===== src/rtl/round_key_add.sv =====
// AddRoundKey stage with on-the-fly AES-128 key expansion: XORs each accepted state with
// the current round key and advances the key schedule by one round per accept.

module aes_sbox (
    input  logic [7:0] i_byte,
    output logic [7:0] o_byte
);
    function automatic logic [7:0] gf_mul(input logic [7:0] a, input logic [7:0] b);
        logic [7:0] p;
        logic [7:0] aa;
        logic [7:0] bb;
        p  = '0;
        aa = a;
        bb = b;
        for (int unsigned i = 0; i < 8; i++) begin
            if (bb[0]) p = p ^ aa;
            aa = {aa[6:0], 1'b0} ^ (aa[7] ? 8'h1b : 8'h00);
            bb = bb >> 1;
        end
        return p;
    endfunction

    // Multiplicative inverse as x^254 (maps 0 to 0), followed by the AES affine transform.
    function automatic logic [7:0] sbox_f(input logic [7:0] x);
        logic [7:0] p;
        logic [7:0] r;
        p = gf_mul(x, x);
        r = p;
        for (int unsigned k = 1; k < 7; k++) begin
            p = gf_mul(p, p);
            r = gf_mul(r, p);
        end
        return r ^ {r[6:0], r[7]} ^ {r[5:0], r[7:6]} ^ {r[4:0], r[7:5]} ^ {r[3:0], r[7:4]} ^ 8'h63;
    endfunction

    assign o_byte = sbox_f(i_byte);
endmodule

module round_key_add #(
    parameter int unsigned BLOCK_LENGTH = 128,
    parameter int unsigned WORD_SIZE    = 32,
    parameter int unsigned NUM_ROUNDS   = 10
) (
    input  logic                    clk,
    input  logic                    rst,
    input  logic                    key_load,
    input  logic [BLOCK_LENGTH-1:0] cipher_key,
    input  logic                    in_valid,
    output logic                    in_ready,
    input  logic [BLOCK_LENGTH-1:0] state_in,
    output logic                    out_valid,
    input  logic                    out_ready,
    output logic [BLOCK_LENGTH-1:0] out_state,
    output logic [3:0]              out_round,
    output logic                    out_last
);
    typedef enum logic [1:0] {S_NOKEY, S_IDLE, S_RUN} state_t;

    state_t                  r_state;
    state_t                  w_state_next;
    logic [BLOCK_LENGTH-1:0] r_key_store;
    logic [BLOCK_LENGTH-1:0] r_rkey;
    logic [3:0]              r_round_cnt;
    logic [7:0]              r_rcon;
    logic                    r_out_valid;
    logic [BLOCK_LENGTH-1:0] r_out_state;
    logic [3:0]              r_out_round;
    logic                    r_out_last;

    logic                    w_in_ready;
    logic                    w_accept;
    logic                    w_last;
    logic                    w_key_load_ok;
    logic [WORD_SIZE-1:0]    w_w0, w_w1, w_w2, w_w3;
    logic [WORD_SIZE-1:0]    w_rot, w_sub;
    logic [WORD_SIZE-1:0]    w_n0, w_n1, w_n2, w_n3;
    logic [BLOCK_LENGTH-1:0] w_next_key;
    logic [7:0]              w_rcon_next;

    assign w_w0 = r_rkey[BLOCK_LENGTH-1 -: WORD_SIZE];
    assign w_w1 = r_rkey[BLOCK_LENGTH-1-WORD_SIZE -: WORD_SIZE];
    assign w_w2 = r_rkey[BLOCK_LENGTH-1-2*WORD_SIZE -: WORD_SIZE];
    assign w_w3 = r_rkey[WORD_SIZE-1:0];
    assign w_rot = {w_w3[WORD_SIZE-9:0], w_w3[WORD_SIZE-1 -: 8]};

    for (genvar g = 0; g < WORD_SIZE / 8; g++) begin : g_sbox
        aes_sbox u_sbox (
            .i_byte (w_rot[8*g +: 8]),
            .o_byte (w_sub[8*g +: 8])
        );
    end

    assign w_n0        = w_w0 ^ w_sub ^ {r_rcon, {(WORD_SIZE-8){1'b0}}};
    assign w_n1        = w_w1 ^ w_n0;
    assign w_n2        = w_w2 ^ w_n1;
    assign w_n3        = w_w3 ^ w_n2;
    assign w_next_key  = {w_n0, w_n1, w_n2, w_n3};
    assign w_rcon_next = {r_rcon[6:0], 1'b0} ^ (r_rcon[7] ? 8'h1b : 8'h00);

    always_ff @(posedge clk) begin
        if (rst) r_state <= S_NOKEY;
        else     r_state <= w_state_next;
    end

    always_comb begin
        w_state_next  = r_state;
        w_in_ready    = (r_state != S_NOKEY) && !key_load && (!r_out_valid || out_ready);
        w_accept      = in_valid && w_in_ready;
        w_last        = (r_round_cnt == 4'(NUM_ROUNDS));
        w_key_load_ok = key_load && (r_state != S_RUN);
        case (r_state)
            S_NOKEY: if (key_load) w_state_next = S_IDLE;
            S_IDLE:  if (w_accept) w_state_next = w_last ? S_IDLE : S_RUN;
            S_RUN:   if (w_accept && w_last) w_state_next = S_IDLE;
            default: w_state_next = S_NOKEY;
        endcase
    end

    always_ff @(posedge clk) begin
        if (rst) begin
            r_key_store <= '0;
            r_rkey      <= '0;
            r_round_cnt <= '0;
            r_rcon      <= 8'h01;
            r_out_valid <= 1'b0;
            r_out_state <= '0;
            r_out_round <= '0;
            r_out_last  <= 1'b0;
        end else begin
            if (w_accept) begin
                r_out_valid <= 1'b1;
                r_out_state <= state_in ^ r_rkey;
                r_out_round <= r_round_cnt;
                r_out_last  <= w_last;
            end else if (out_ready) begin
                r_out_valid <= 1'b0;
            end
            // key_load never coincides with an accept because it forces in_ready low.
            if (w_key_load_ok) begin
                r_key_store <= cipher_key;
                r_rkey      <= cipher_key;
                r_round_cnt <= '0;
                r_rcon      <= 8'h01;
            end else if (w_accept) begin
                if (w_last) begin
                    r_rkey      <= r_key_store;
                    r_round_cnt <= '0;
                    r_rcon      <= 8'h01;
                end else begin
                    r_rkey      <= w_next_key;
                    r_round_cnt <= r_round_cnt + 4'd1;
                    r_rcon      <= w_rcon_next;
                end
            end
        end
    end

    assign in_ready  = w_in_ready;
    assign out_valid = r_out_valid;
    assign out_state = r_out_state;
    assign out_round = r_out_round;
    assign out_last  = r_out_last;
endmodule


===== config.mk =====
export PLATFORM = ihp-sg13g2
export DESIGN_NAME = round_key_add
export DESIGN_NICKNAME = d
export VERILOG_FILES = /design/src/rtl/round_key_add.sv
export SDC_FILE = /design/constraint.sdc
export NUM_CORES = 2
export LEC_CHECK = 0
export BUFFER_PORTS_ARGS = -buffer_cell sg13g2_buf_4
export CAP_MARGIN = 20
export CORE_MARGIN = 20
export CORE_UTILIZATION = 70
export DETAILED_ROUTE_END_ITERATION = 10
export PLACE_DENSITY = 0.92
export SYNTH_ARGS = -nofsm -noshare
export SYNTH_HDL_FRONTEND = slang
export SYNTH_SLANG_ARGS = --single-unit

===== constraint.sdc =====
create_clock -name clk -period 25.3 [get_ports clk]
set_input_delay 3.795 -clock clk [delete_from_list [all_inputs] [get_ports clk]]
set_output_delay 3.795 -clock clk [all_outputs]
set_load 0.01 [all_outputs]

==> out/qor.txt <==
STATUS
------------------------------------------------------------------------------
Outcome ......................................................... finished, final reports clean

SYNTHESIS
------------------------------------------------------------------------------
Share of the synthesized area in the top cell type ..............        24.5%
Ranking of synthesized cells by area ............................ xnor2_1 (24%), dfrbpq_1 (15%), xor2_1 (7.8%)
Area share of xor/xnor cells in the synthesized design ..........        32.3%
Post-synthesis instance area ....................................    0.129 mm2
Mux cell area share after synthesis .............................        2.82%
Sequential element share of the synthesized area ................        15.3%
Cell accounting for the most synthesized area ...................      xnor2_1
Post-synthesis sequential element count .........................          404
Compound-gate portion of the synthesized area ...................        14.0%
Per-instance average area after synthesis .......................     12.0 um2
Number of distinct library cells after synthesis ................           41
Main synth FF type ..............................................     dfrbpq_1
Simple logic cell fraction of the synthesized area ..............        25.2%
Synthesized netlist cell count ..................................        10800
Dominant combinational cell family by area after synthesis ...... XOR/XNOR gates
Warnings, synthesis .............................................            1

CRITICAL PATH
------------------------------------------------------------------------------
Launching instance or port of the critical path .................   r_rkey[26]
Crit Path Category ..............................................   reg -> reg
Critical path required time .....................................     25.48 ns
Worst Path Arrival ..............................................     13.64 ns
Peak per-stage delay on the critical path .......................      0.57 ns
Max FO, Critical Path ...........................................            8
Buffers and inverters on the worst path .........................            7
Startpoint type of the worst setup path .........................    flip-flop
CP most frequent cell ...........................................      xnor2_1
Reg2reg start ...................................................   r_rkey[26]
Critical Path Slowest Stage Cell ................................      xnor2_1
Cell class contributing the biggest share of worst-path delay ... XOR/XNOR gates
Nature of the critical path endpoint ............................    flip-flop

STA
------------------------------------------------------------------------------
Final Max Tran Viols ............................................            0
Unrepaired setup endpoints after global routing .................        false
Worst-case setup margin in the final layout .....................     11.84 ns
Max-fanout violation count ......................................            0
Number of setup violations in the final report ..................            0
Final sum of negative setup slack ...............................         0 ns
Least-Margin Pin Slew ...........................................     0.751 ns
Final critical delay including setup and external delays ........     13.46 ns
Max-Slew Margin vs Limit ........................................        70.1%
Clock Skew ......................................................    0.0173 ns
Fmax achieved ...................................................     74.3 MHz
Final critical-path share of the clock period ...................        53.2%
Number of failing hold endpoints at the final stage .............            0

DETAILED ROUTING
------------------------------------------------------------------------------
Top layer reached by signal wires ...............................       Metal5
Wire length on Metal3 ...........................................    145000 um
Total DRC errors in the routed layout ...........................            0
Detail Route Metal4 WL ..........................................     49100 um
Vias per cell ...................................................         6.97
Number of antenna-violating nets in the routed design ...........            0
Length of routed wiring on Metal2 ...............................    146000 um
Wire length per cell after detailed routing .....................      30.7 um
Vias after detailed routing .....................................        78216
DRC marker count from the first detailed-route iteration ........         8003
Iteration count of the initial detailed-routing pass ............            6
Final wirelength ................................................    344000 um

PLACE
------------------------------------------------------------------------------
Total placed instance area ......................................    0.132 mm2
Worst slack after detailed placement ............................     12.42 ns
HPWL after DPL ..................................................    279000 um
Port Buffers ....................................................          395
Final GP Congestion .............................................        0.613

FLOORPLANNING
------------------------------------------------------------------------------
Tap Count .......................................................            0
Number of top-level pins ........................................          396
Number of rows created at floorplan .............................          112
Floorplan die area ..............................................    0.220 mm2
Overall die width ...............................................       469 um
Floorplan die height ............................................       469 um
Core region area ................................................    0.182 mm2
Initial Util ....................................................        71.1%

FINAL LAYOUT
------------------------------------------------------------------------------
Area of all placed cells without fillers ........................    0.135 mm2
Share of post-route cells with drive strength above 1 ...........        4.55%
Most common library cell in the layout ignoring fill and taps ...      xnor2_1
Most frequent cells in the layout ............................... xnor2_1 (2175), nor2_1 (1348), nand2_1 (1215)
Fillers .........................................................         8088
Final Util ......................................................        74.3%
Final layout net count ..........................................        11475
Ant diodes ......................................................            0
Layout area overhead ............................................        4.60%

GLOBAL ROUTING
------------------------------------------------------------------------------
Largest net degree at the start of global routing ...............            9
Initial antenna violation count .................................            0
Global-route wire length before repair ..........................    519000 um
Overflow after GRT ..............................................            0
Total track usage ...............................................        19.3%
Vias in the first global route ..................................        71845

CLOCKING
------------------------------------------------------------------------------
Worst-path clk slew .............................................      0.03 ns
CTS Root Buffer Type ............................................       buf_16
Number of buffers on the longest clock path .....................            3
TritonCTS buffer count ..........................................           61
Cts-stage hold buffer count .....................................            0
Post-cts repair resize count ....................................            0
Num Clock Sinks .................................................          404
Number of levels in the clock H-tree ............................            3
Clock latency reported for the late side of the worst-skew pair .      0.31 ns
CTS tree ........................................................        built
Post-CTS setup buffer count .....................................            0

WORST HOLD PATH
------------------------------------------------------------------------------
Hold wc startpoint .............................................. r_key_store[63]
Worst hold-check path type ......................................   reg -> reg

FLOW RUN
------------------------------------------------------------------------------
Max-capacitance violation count .................................            0

-- registers in the layout (all words and copies together), names as in the netlist --
| register | count |
|---|---|
| out_last | 1 |
| out_round | 4 |
| out_state | 128 |
| out_valid | 1 |
| r_key_store | 128 |
| r_rcon | 8 |
| r_rkey | 128 |
| r_round_cnt | 4 |
| r_state | 2 |
-- synth_stat cells, types with 49 or more instances --
cell type and number:
dfrbpq_1 404, xor2_1 693, nand3b_1 49, a21oi_1 635
a21o_1 127, buf_2 395, nand4_1 50, buf_1 780
xnor2_1 2175, nand3_1 308, nor2_1 1348, nor3_1 362
nand2_1 1215, buf_4 151, nand2b_1 121, and2_1 118
a221oi_1 99, mux2_1 192, nor2b_1 103, inv_1 165
and3_1 62, nor4_1 61, a22oi_1 290, o21ai_1 665
-- logic make-up (layout without fill, tap and decap cells) --
| group | Yosys count | count (layout) |
|---|---|---|
| and+or+nand+nor | 3968 | 3968 |
| xor gates and xnor gates | 2868 | 2868 |
| AOI/OAI and AO/OA | 1824 | 1824 |
| buffers and inverters | 1539 | 1556 |
| DFF | 404 | 404 |
| muxes | 196 | 196 |
| other | 1 | 404 |
-- final timing paths --
path	end	slack (ns)	cells after the start
max reg2reg	r_rkey[0]	11.84	59
max	r_rkey[0]	11.84	59
min reg2reg	r_rkey[63]	0.28	2
min	r_rkey[63]	0.28	2
-- worst min-delay path, stage by stage, from the launching register on --
cell and delay (ns):
dfrbpq_1 0.18, nand2_1 0.04, o21ai_1 0.04
-- cell type report --
cell class,count,area (um2),share of cell area (%)
clock inverters,1,5.44,0.00403
repair buffers,1315,12400,9.19
flip-flops and latches,404,19800,14.7
clock buffers,68,3040,2.25
tie cells,404,2930,2.17
inverters,172,953,0.706
multi-input cells,8856,95900,71.0
-- metal layers --
layer / vias up / GRT usage (%)
Metal1: 35611 / -
Metal2: 35345 / 46.2
Metal3: 6914 / 29.1
Metal4: 346 / 3.38
Metal5: - / 0.434
-- metrics by stage --
step	cells	hold WS, ns
2_1_floorplan	11203	0.263
3_3_place_gp	11151	0.272
3_5_place_dp	11151	0.274
4_1_cts	11220	0.278
5_1_grt	11220	0.292
6_report	11220	0.282
Power is not shown: default switching activity piles up to over one toggle a cycle in this logic, so the estimate is an artifact.
